===== config.mk =====
export PLATFORM = ihp-sg13g2
export DESIGN_NAME = fifo_rr_drain_arbiter
export DESIGN_NICKNAME = d
export VERILOG_FILES = /design/src/rtl/fifo_rr_drain_arbiter.sv
export SDC_FILE = /design/constraint.sdc
export NUM_CORES = 1
export LEC_CHECK = 0
export BUFFER_PORTS_ARGS = -buffer_cell sg13g2_buf_1
export CAP_MARGIN = 40
export CORE_MARGIN = 24
export CORE_UTILIZATION = 48
export DETAILED_ROUTE_END_ITERATION = 7
export MAX_ROUTING_LAYER = Metal4
export PLACE_DENSITY_LB_ADDON = 0.08
export SLEW_MARGIN = 10
export SYNTH_ARGS = -nofsm -noshare
export SYNTH_HDL_FRONTEND = slang
export SYNTH_SLANG_ARGS = --single-unit

===== constraint.sdc =====
create_clock -name clk_i -period 1.1 [get_ports clk_i]
set_input_delay 0.22 -clock clk_i [delete_from_list [all_inputs] [get_ports clk_i]]
set_output_delay 0.22 -clock clk_i [all_outputs]
set_load 0.03 [all_outputs]

===== src/rtl/fifo_rr_drain_arbiter.sv =====
// Round-robin burst drain of N_SRC source FIFOs into one shared destination FIFO.
// Optional destination write counter enabled by `define FIFO_ARB_XFER_CNT_EN.
//
//   state | meaning
//   ------+-----------------------------------------------------------
//   IDLE  | no grant; pick the next eligible source after the pointer
//   XFER  | granted source drained, up to BURST_LEN reads
module fifo_rr_drain_arbiter #(
    parameter int N_SRC      = 4,
    parameter int SEL_W      = 2,
    parameter int RD_LATENCY = 2,
    parameter int BURST_LEN  = 16
) (
    input  logic             clk_i,
    input  logic             rst_ni,
    input  logic [N_SRC-1:0] src_almst_empty_i,
    output logic [N_SRC-1:0] src_rd_o,
    input  logic             dst_almst_full_i,
    output logic             dst_wr_o,
    output logic [SEL_W-1:0] dst_sel_o,
    output logic [SEL_W-1:0] grant_o,
    output logic             busy_o,
    output logic [15:0]      xfer_cnt_o
);

    typedef enum logic {
        IDLE = 1'b0,
        XFER = 1'b1
    } state_t;

    localparam logic [7:0]       BURST_MAX = 8'(BURST_LEN);
    localparam logic [N_SRC-1:0] ONE_HOT0  = N_SRC'(1);
    localparam logic [SEL_W-1:0] PTR_RST   = SEL_W'(N_SRC - 1);

    state_t            state;
    logic [SEL_W-1:0]  ptr;
    logic [7:0]        burst_cnt;
    logic              pick_found;
    logic [SEL_W-1:0]  pick_idx;
    logic [RD_LATENCY-1:0] wr_pipe;
    logic [SEL_W-1:0]  sel_pipe [RD_LATENCY];

    function automatic logic [SEL_W-1:0] wrap_idx(input logic [SEL_W-1:0] base, input int off);
        return SEL_W'((int'(base) + off) % N_SRC);
    endfunction

    // First eligible source strictly after the pointer, wrapping back to the pointer itself last.
    always_comb begin
        pick_found = 1'b0;
        pick_idx   = '0;
        for (int k = 1; k <= N_SRC; k++) begin
            if (!pick_found && !src_almst_empty_i[wrap_idx(ptr, k)]) begin
                pick_found = 1'b1;
                pick_idx   = wrap_idx(ptr, k);
            end
        end
    end

    always_ff @(posedge clk_i or negedge rst_ni) begin
        if (!rst_ni) begin
            state     <= IDLE;
            ptr       <= PTR_RST;
            grant_o   <= '0;
            burst_cnt <= '0;
            busy_o    <= 1'b0;
            src_rd_o  <= '0;
        end else begin
            src_rd_o <= '0;
            case (state)
                IDLE: begin
                    if (!dst_almst_full_i && pick_found) begin
                        grant_o   <= pick_idx;
                        burst_cnt <= '0;
                        busy_o    <= 1'b1;
                        state     <= XFER;
                    end
                end
                XFER: begin
                    if (src_almst_empty_i[grant_o] || burst_cnt == BURST_MAX) begin
                        ptr    <= grant_o;
                        busy_o <= 1'b0;
                        state  <= IDLE;
                    end else if (!dst_almst_full_i) begin
                        src_rd_o  <= ONE_HOT0 << grant_o;
                        burst_cnt <= burst_cnt + 8'd1;
                    end
                end
                default: begin
                    busy_o <= 1'b0;
                    state  <= IDLE;
                end
            endcase
        end
    end

    // Strobe and select travel together; select only updates on real reads so the
    // mux switches exactly on the first write of a new source.
    always_ff @(posedge clk_i or negedge rst_ni) begin
        if (!rst_ni) begin
            wr_pipe <= '0;
            for (int i = 0; i < RD_LATENCY; i++) begin
                sel_pipe[i] <= '0;
            end
        end else begin
            wr_pipe[0] <= |src_rd_o;
            if (|src_rd_o) begin
                sel_pipe[0] <= grant_o;
            end
            for (int i = 1; i < RD_LATENCY; i++) begin
                wr_pipe[i]  <= wr_pipe[i-1];
                sel_pipe[i] <= sel_pipe[i-1];
            end
        end
    end

    assign dst_wr_o  = wr_pipe[RD_LATENCY-1];
    assign dst_sel_o = sel_pipe[RD_LATENCY-1];

`ifdef FIFO_ARB_XFER_CNT_EN
    always_ff @(posedge clk_i or negedge rst_ni) begin
        if (!rst_ni) begin
            xfer_cnt_o <= '0;
        end else if (dst_wr_o && xfer_cnt_o != 16'hFFFF) begin
            xfer_cnt_o <= xfer_cnt_o + 16'd1;
        end
    end
`else
    assign xfer_cnt_o = 16'h0000;
`endif

endmodule


==> results of run 1 <==
==> per-stage QoR <==
stage	hold slack, ns	instance area, µm²	setup WS [ns]
3_5_place_dp	0.1874	2544	-0.08738
5_1_grt	0.2128	2700	-0.1352
6_report	0.2033	2700	-0.06050
3_3_place_gp	0.1866	2544	-0.06013
2_1_floorplan	0.1836	2321	-0.06041
4_1_cts	0.2056	2649	0.001676
==> layout make-up <==
class | count | area [µm²]
fillers | 241 | 1649
flip-flops and latches | 24 | 1179
multi-input cells | 82 | 869.1
repair buffers | 54 | 424.6
tie cells | 16 | 116.1
clock buffers | 8 | 67.13
inverters | 8 | 43.55
==> metal layers <==
metal / global-route usage (%) / vias up / routed length, µm
Metal5: - / - / 0
Metal4: 0 / 0 / 99
Metal3: 7.257 / 30 / 1944
Metal2: 11.90 / 479 / 2294
Metal1: - / 567 / -
==> cell families after synthesis <==
kind of cell,after synthesis,share of synthesized area (%)
AOI/OAI and AO/OA,26,11.74
other,1,0.3284
muxes,4,3.284
buffers and inverters,29,9.032
DFF,24,53.20
and+or+nand+nor,52,22.41
==> flip-flops by register name, summed over array words and instances, names as in the netlist <==
signal / count
src_rd_o: 4
ptr: 2
grant_o: 2
dst_sel_o: 2
state: 1
busy_o: 1
sel_pipe: 2
wr_pipe: 2
burst_cnt: 8
==> worst max-delay path, delay by kind of cell (launching register included) <==
family	cells	cell delay (ns)
AO/OA/AOI/OAI	2	0.12
buffers and inverters	2	0.20
flip-flops	1	0.21
AND/OR/NAND/NOR	3	0.52
==> cells in the final DEF (no fill, tap or decap), drive strengths merged <==
| cell type | n |
|---|---|
| buf | 62 |
| dfrbpq | 24 |
| tielo | 16 |
| o21ai | 10 |
| nor2 | 10 |
| a21oi | 9 |
| nand2 | 9 |
| inv | 8 |
| nand3 | 8 |
| mux2 | 4 |
| nand4 | 4 |
| nor2b | 4 |
| and3 | 3 |
| a22oi | 3 |
| nor4 | 3 |
| nand2b | 2 |
| and2 | 2 |
| or4 | 2 |
| a21o | 2 |
| a221oi | 2 |
| nor3 | 1 |
| and4 | 1 |
| or3 | 1 |
| or2 | 1 |
| nand3b | 1 |
==> path summary, 6_finish.rpt <==
| check | endpoint | slack [ns] | cells after the start | from |
|---|---|---|---|---|
| max in group asynchronous | burst_cnt[1] | 0.51 | 2 | rst_ni |
| setup reg to reg | burst_cnt[7] | -0.06 | 7 | burst_cnt[2] |
| min in group asynchronous | busy_o | 0.29 | 1 | rst_ni |
| setup / recovery | burst_cnt[7] | -0.06 | 7 | burst_cnt[2] |
| hold reg to reg | wr_pipe[1] | 0.20 | 0 | wr_pipe[0] |
| hold / removal | wr_pipe[1] | 0.20 | 0 | wr_pipe[0] |
==> power groups by stage <==
stage          sequential (mW)  clock [mW]  combinational, mW
4_1_cts                   1.73       0.310              0.988
3_3_place_gp              1.75           0              0.939
2_1_floorplan             1.83           0              0.529
5_1_grt                   1.77       0.346               1.17
6_report                  1.74       0.299               1.06
3_5_place_dp              1.75           0              0.958
==> timing repair <==
action                                  in CTS  in global routing
resized for setup                            3                 12
setup buffers                                2                  1
endpoints found under the setup margin      14                 15
pin swaps                                    3                  6
==> impl_metrics.tcl, run 1 <==
set metrics [dict create \
    clk_pin_slew_ns 0.07 \
    path_class "reg -> reg" \
    max-slew-margin-rel_pct 91.13 \
    wl_um 4337 \
    die_h_um 115.9 \
    rows 17 \
    antenna_found_initial 0 \
    timing.final.hold_violations 0 \
    p_seq_share_pct 56.2 \
    portBuffers 16 \
    finalCriticalPeriod_ns 1.160 \
    final.period_utilization_pct 105.5 \
    clockRootBuffer "buf_2" \
    path_cells "nor4_2 > nand4_1 > nand3_1 > buf_4 > buf_1 > a21oi_1 > o21ai_1" \
    final_antenna_net_count 0 \
    drt-initial-drc-count 70 \
    p_sw_share_pct 30.08 \
    die_area_um2 13420 \
    vias 1076 \
    crit_fanout 5 \
    violations "setup timing" \
    viasPerCell 5.604 \
    syn_area_per_cell_um2 16.25 \
    ys_seq_area_share_pct 53.20 \
    start_util_pct 50.81 \
    syn_inst 136 \
    synth_area_um2 2210 \
    synth_most_common_cell "dfrbpq_1" \
    clkPwrFrac_pct 9.6 \
    cts_sinks 24 \
    synthTopCellsByArea "dfrbpq_1 (53%), buf_1 (6.2%), o21ai_1 (4.1%)" \
    max_cap_violations 0 \
    setup_slack_ns -0.06050 \
    hold_buffers 0 \
    clock_latency_ns 0.20 \
    core_region_area_um2 4349 \
    ys.flop_type "dfrbpq_1" \
    ioPinCount 33 \
    tns_ns -0.3121 \
    min_path_type "reg -> reg" \
    grt_usage_pct 6.466 \
    antenna_cells 0 \
    netlist.top_cell.by_area "dfrbpq_1" \
    ys.warnings.count 1 \
    rsz0062_at_grt "yes" \
    setup_viol 10 \
    cts_buffer_depth 2 \
    overflow 0 \
    crit_path_end_kind "flop" \
    stdcell_count 192 \
    slew_viol_final 0 \
    pwr_density_cell_nw_per_um2 1148 \
    worstSetupStartpointType "flop" \
    area_growth_pct 22.17 \
    nWellTaps 0 \
    p_int_mw 2.167 \
    cts_made_buffers 5 \
    grt_pass1_wl_um 7020 \
    dr.pass1.iters 4 \
    post-dp-hpwl_um 3384 \
    clock_skew_ns 0.006374 \
    die_x_um 115.9 \
    power_frac_comb_pct 34.2 \
    power_switching_uw 932.2 \
    synth_seq_cells 24 \
    postLayoutCoreUtil_pct 62.08 \
    yosysUniqueCellTypes 27 \
    crit_required_ns 1.18 \
    drv_fanout 0 \
    outcome "finished, violations left" \
    final_nets 198 \
    cpPeakStageDelay_ns 0.22 \
    worst_pin_slew_ns 0.2224 \
    power_mw 3.099 \
    fmaxAchievable_ghz 0.8617 \
    cp_slowest_cell "nand4_1" \
    htreeDepth 2 \
    place_inst 181 \
    drive_gt1_share_pct 12.50 \
    p_leak_nw 113.2 \
    synth.top_cell.area_share_pct 53.20 \
    peakVddDrop_mv 7.096 \
    grt_pass1_vias 1126 \
    routedWlPerCell_um 22.59 \
    synthTopCellsByCount "dfrbpq_1 (24), buf_1 (19), nor2_1 (10), o21ai_1 (10)" \
    grt_max_degree 9 \
    place.gp.congestion 0.6455 \
    cts_tree "done" \
    drcViolationCount 0 \
    cp_data_arrival_time_ns 1.24 \
]
Note: power is estimated with default switching activity, not from simulation.
==> inputs of run 2 (changes only) <==
Settings changed: CAP_MARGIN 40 to not set, CELL_PAD_IN_SITES_DETAIL_PLACEMENT set to 1, CELL_PAD_IN_SITES_GLOBAL_PLACEMENT set to 1, CORE_ASPECT_RATIO set to 0.7, CORE_UTILIZATION 48 to 37, CTS_CLUSTER_SIZE set to 4.
==> run 2 against run 1 <==
  * The run still ends with setup timing unresolved
  * Global-route usage decreased by 0.46 points
  * Clock-buffer cell count stayed put
  * Die area up 18%
  * Clock power grew 29%
  * Design area rose by 4.4%
  * Utilization shrank 12 points
  * Via count is 1.0% higher
  * Sequential power up 2%
  * First-iteration DRC count shrank 20%
  * Critical path type unchanged
  * Largest cell class unchanged
==> impl_metrics.tcl, run 2 (synthesized netlist as in run 1, its figures left out) <==
set metrics [dict create \
    outcome "finished, violations left" \
    violations "setup timing" \
    crit_required_ns 1.17 \
    setup_viol 4 \
    pwr_density_cell_nw_per_um2 1190 \
    clk_pin_slew_ns 0.05 \
    dp_slack_ns -0.1978 \
    wl_metal4_um 56 \
    die_h_um 112.7 \
    cts_sinks 24 \
    routedWlPerCell_um 24.66 \
    cts_tree "done" \
    hold_buffers 0 \
    crit_path_end_kind "flop" \
    r2r-start "grant_o[1]" \
    p_leak_nw 163.3 \
    grt_pass1_vias 1226 \
    stdcell_count 196 \
    rows 16 \
    path_class "reg -> reg" \
    slew_viol_final 0 \
    peakVddDrop_mv 8.983 \
    top_regs "burst_cnt (8), src_rd_o (4)" \
    max_cap_violations 0 \
    ff2ff_path_depth 6 \
    die_x_um 140.4 \
    tns_ns -0.04104 \
    final_nets 202 \
    finalCriticalPeriod_ns 1.113 \
    timing.final.hold_violations 0 \
    cts_made_buffers 5 \
    place_inst 179 \
    drv_fanout 0 \
    crit_start "grant_o[1]" \
    crit_fanout 3 \
    viasPerCell 5.546 \
    antenna_cells 0 \
    n_fill_cell 416 \
    dr.pass1.iters 4 \
    worstSetupStartpointType "flop" \
    core_region_area_um2 5574 \
    grt_max_degree 9 \
    setup_slack_ns -0.01323 \
    area_growth_pct 27.50 \
    post-dp-hpwl_um 3874 \
    nWellTaps 0 \
    start_util_pct 39.65 \
    ioPinCount 33 \
    drive_gt1_share_pct 17.35 \
    die_area_um2 15810 \
    r2r-end "burst_cnt[3]" \
    drt-initial-drc-count 56 \
    clock_latency_ns 0.19 \
    wl_metal2_um 2305 \
    antenna_found_initial 0 \
    vias 1087 \
    overflow 0 \
    rrSetupSlack_ns -0.01 \
    regMostFlops "burst_cnt" \
    clock_skew_ns 0.006367 \
    fmaxAchievable_ghz 0.8983 \
    grt_pass1_wl_um 7639 \
    rsz0062_at_grt "yes" \
    htreeDepth 2 \
    seq_area_um2 1187 \
    min_path_type "reg -> reg" \
    most-common-layout-cells "buf_1 (52), dfrbpq_1 (18), tielo (16), o21ai_1 (10)" \
    clockRootBuffer "buf_4" \
    worst_pin_slew_ns 0.2041 \
    postLayoutCoreUtil_pct 50.55 \
    multi_input_area_um2 890.9 \
    final.period_utilization_pct 101.2 \
    portBuffers 16 \
    cts_buffer_depth 2 \
    final_antenna_net_count 0 \
    grt_usage_pct 6.008 \
    final_common_cell "buf_1" \
    wl_metal3_um 2471 \
    place.gp.congestion 0.6445 \
    max-slew-margin-rel_pct 91.86 \
    drcViolationCount 0 \
    wl_um 4833 \
    largest_reg_flops 8 \
    cp_data_arrival_time_ns 1.18 \
    critPathCapture "burst_cnt[3]" \
]
==> run 2: routing by layer <==
layer	global-route usage, %	share of wire, %	vias to the layer above
Metal5	-	0	-
Metal3	7.663	51	11
Metal2	9.717	48	497
Metal1	-	-	579
Metal4	0.08942	1.2	0
==> run 2: worst min path at each step <==
stage,cells past startpoint,from,end,slack [ns]
after global routing,0,wr_pipe[0],wr_pipe[1],0.21
after CTS,0,wr_pipe[0],wr_pipe[1],0.20
after detailed placement,0,wr_pipe[0],wr_pipe[1],0.19
final,0,wr_pipe[0],wr_pipe[1],0.20
after floorplan,0,wr_pipe[0],wr_pipe[1],0.18
after global placement,0,wr_pipe[0],wr_pipe[1],0.19
==> run 2: critical path, stage by stage (launching register included) <==
cell,delay [ns]
dfrbpq_2,0.21
mux2_1,0.18
mux2_1,0.14
nor4_2,0.15
buf_1,0.12
nand4_1,0.10
a22oi_1,0.10
==> run 2: area by class of cell <==
class                      instances  area share, %
sequential                        24          42.11
multi-input combinational         82          31.62
timing repair buffer              58          17.26
tie                               16          4.121
clock buffer                       8          3.348
inverter                           8          1.545
==> run 2: repair_timing <==
item,CTS,global route
hold endpoints to repair,0,0
setup buffers,8,4
setup endpoints to repair,14,16
pin swaps,5,11
resized for setup,3,23
==> run 2: metrics by stage <==
step	power (mW)	hold slack, ns	area, µm²
floorplan	2.360	0.1836	2321
finish	3.352	0.2004	2818
global placement	2.699	0.1907	2527
CTS	3.194	0.2026	2702
detailed placement	2.737	0.1902	2527
global route	3.563	0.2107	2818
==> run 2: power breakdown <==
group | internal, mW | switching, mW
Combinational | 0.525 | 0.660
Sequential | 1.62 | 0.159
Clock | 0.198 | 0.187
Total | 2.35 | 1.01
==> inputs of run 3 (changes only) <==
Settings changed: SETUP_SLACK_MARGIN set to 0.3.
==> run 3 against run 2 <==
  * The run still ends with setup timing unresolved
  * Utilization increased by 3.5 points
  * Highest routed layer unchanged
  * Critical endpoint is now burst_cnt[2]
  * Design area increased by 6.8%
  * Worst setup slack got worse by 0.032 ns
==> impl_metrics.tcl, run 3 (synthesized netlist as in run 1, its figures left out) <==
set metrics [dict create \
    top_regs "burst_cnt (8), src_rd_o (4)" \
    regMostFlops "burst_cnt" \
    cpPeakStageDelay_ns 0.21 \
    grt_pass1_wl_um 7797 \
    path_buf_inv 3 \
    grt_max_degree 9 \
    dr.pass1.iters 4 \
    vias 1150 \
    stdcell_count 207 \
    min_path_type "reg -> reg" \
    routedWlPerCell_um 25.05 \
    antenna_cells 0 \
    worstSetupStartpointType "flop" \
    setup_viol 6 \
    nWellTaps 0 \
    die_x_um 140.4 \
    cts_sinks 24 \
    seq_area_um2 1185 \
    place_inst 178 \
    path_class "reg -> reg" \
    grt_usage_pct 6.186 \
    ioPinCount 33 \
    hold_slack_ns 0.1964 \
    path_cells "mux2_1 > buf_1 > a22oi_1 > nand3_1 > buf_4 > buf_1 > or4_1 > nand3_1" \
    post-dp-hpwl_um 3795 \
    core_region_area_um2 5574 \
    multi_input_area_um2 907.2 \
    peakVddDrop_mv 8.211 \
    drv_fanout 0 \
    hold_buffers 0 \
    rows 16 \
    slew_viol_final 0 \
    max-slew-margin-rel_pct 90.34 \
    setup_slack_ns -0.04525 \
    final.period_utilization_pct 104.1 \
    clk_pin_slew_ns 0.05 \
    worst_pin_slew_ns 0.2423 \
    pwr_density_cell_nw_per_um2 1152 \
    portBuffers 16 \
    final_antenna_net_count 0 \
    p_leak_nw 157.1 \
    outcome "finished, violations left" \
    cp_slowest_cell "dfrbpq_2" \
    area_growth_pct 36.21 \
    start_util_pct 39.65 \
    grt_pass1_vias 1192 \
    antenna_found_initial 0 \
    final_common_cell "buf_1" \
    power_mw 3.467 \
    most-common-layout-cells "buf_1 (48), dfrbpq_1 (19), tielo (16), buf_2 (16), o21ai_1 (10)" \
    clock_latency_ns 0.20 \
    cpLargestDelayFamily "simple AND/OR/NAND/NOR gates" \
    cp_data_arrival_time_ns 1.23 \
    clock_skew_ns 0.006742 \
    fmaxAchievable_ghz 0.8732 \
    place.gp.congestion 0.6490 \
    rsz0062_at_grt "yes" \
    max_cap_violations 0 \
    viasPerCell 5.556 \
    cts_tree "done" \
    clockRootBuffer "buf_4" \
    n_fill_cell 392 \
    die_h_um 112.7 \
    finalCriticalPeriod_ns 1.145 \
    drive_gt1_share_pct 25.12 \
    largest_reg_flops 8 \
    cts_made_buffers 5 \
    htreeDepth 2 \
    cts_buffer_depth 2 \
    wl_um 5186 \
    drcViolationCount 0 \
    crit_required_ns 1.18 \
    final_nets 213 \
    drt-initial-drc-count 53 \
    overflow 0 \
    timing.final.hold_violations 0 \
    crit_fanout 4 \
    die_area_um2 15810 \
    postLayoutCoreUtil_pct 54.00 \
    crit_path_end_kind "flop" \
    violations "setup timing" \
]
## run 3: cell count changes in the layout (fill, tap and decap cells not counted), moves of 2 or more
cell     change
buf_2       +11
buf_8        +2
nor2b_1      -2
nor2b_2      +2
buf_1        -4
## run 3: worst register-to-register path, stage by stage, from the launching register on
cell      delay (ns)
dfrbpq_2        0.21
mux2_1          0.18
buf_1           0.08
a22oi_1         0.10
nand3_1         0.10
buf_4           0.10
buf_1           0.07
or4_1           0.16
nand3_1         0.04
## run 3: layout make-up
| cell class | instances | share of cell area [%] |
|---|---|---|
| repair buffers | 69 | 22.06 |
| clock buffers | 8 | 3.134 |
| inverters | 8 | 1.447 |
| multi-input cells | 82 | 30.14 |
| flip-flops and latches | 24 | 39.36 |
| tie cells | 16 | 3.858 |
## run 3: metrics by stage
step | TNS (ns) | worst slack [ns] | area, µm²
global placement | -0.7132 | -0.1011 | 2556
floorplan | -0.1188 | -0.05976 | 2344
CTS | 0 | 0.004284 | 2749
global route | -0.7698 | -0.1073 | 3010
detailed placement | -1.163 | -0.1525 | 2556
finish | -0.1650 | -0.04525 | 3010
## run 3: worst paths after layout
path,cells after the start,from,slack [ns],end
max reg2reg,8,grant_o[1],-0.05,burst_cnt[2]
min reg2reg,0,wr_pipe[0],0.20,wr_pipe[1]
min in group asynchronous,1,rst_ni,0.28,src_rd_o[1]
max in group asynchronous,2,rst_ni,0.53,ptr[0]
min,0,wr_pipe[0],0.20,wr_pipe[1]
max,8,grant_o[1],-0.05,burst_cnt[2]
## run 3: what timing repair did
item,in CTS,in global routing
cloned,0,0
gates resized for setup,10,34
pin swaps,9,13
setup endpoints to repair,20,24
setup buffers,8,13
## run 3: per-layer routing
metal	up-vias	wire length, µm	GRT usage (%)
Metal1	606	-	-
Metal2	540	2474	10.13
Metal3	4	2682	7.864
Metal4	0	29	0
Metal5	-	0	-
## run 3: report_power, final
group	internal (mW)	switching, mW
clock	0.198	0.195
combinational	0.604	0.688
sequential	1.62	0.161
total	2.42	1.04
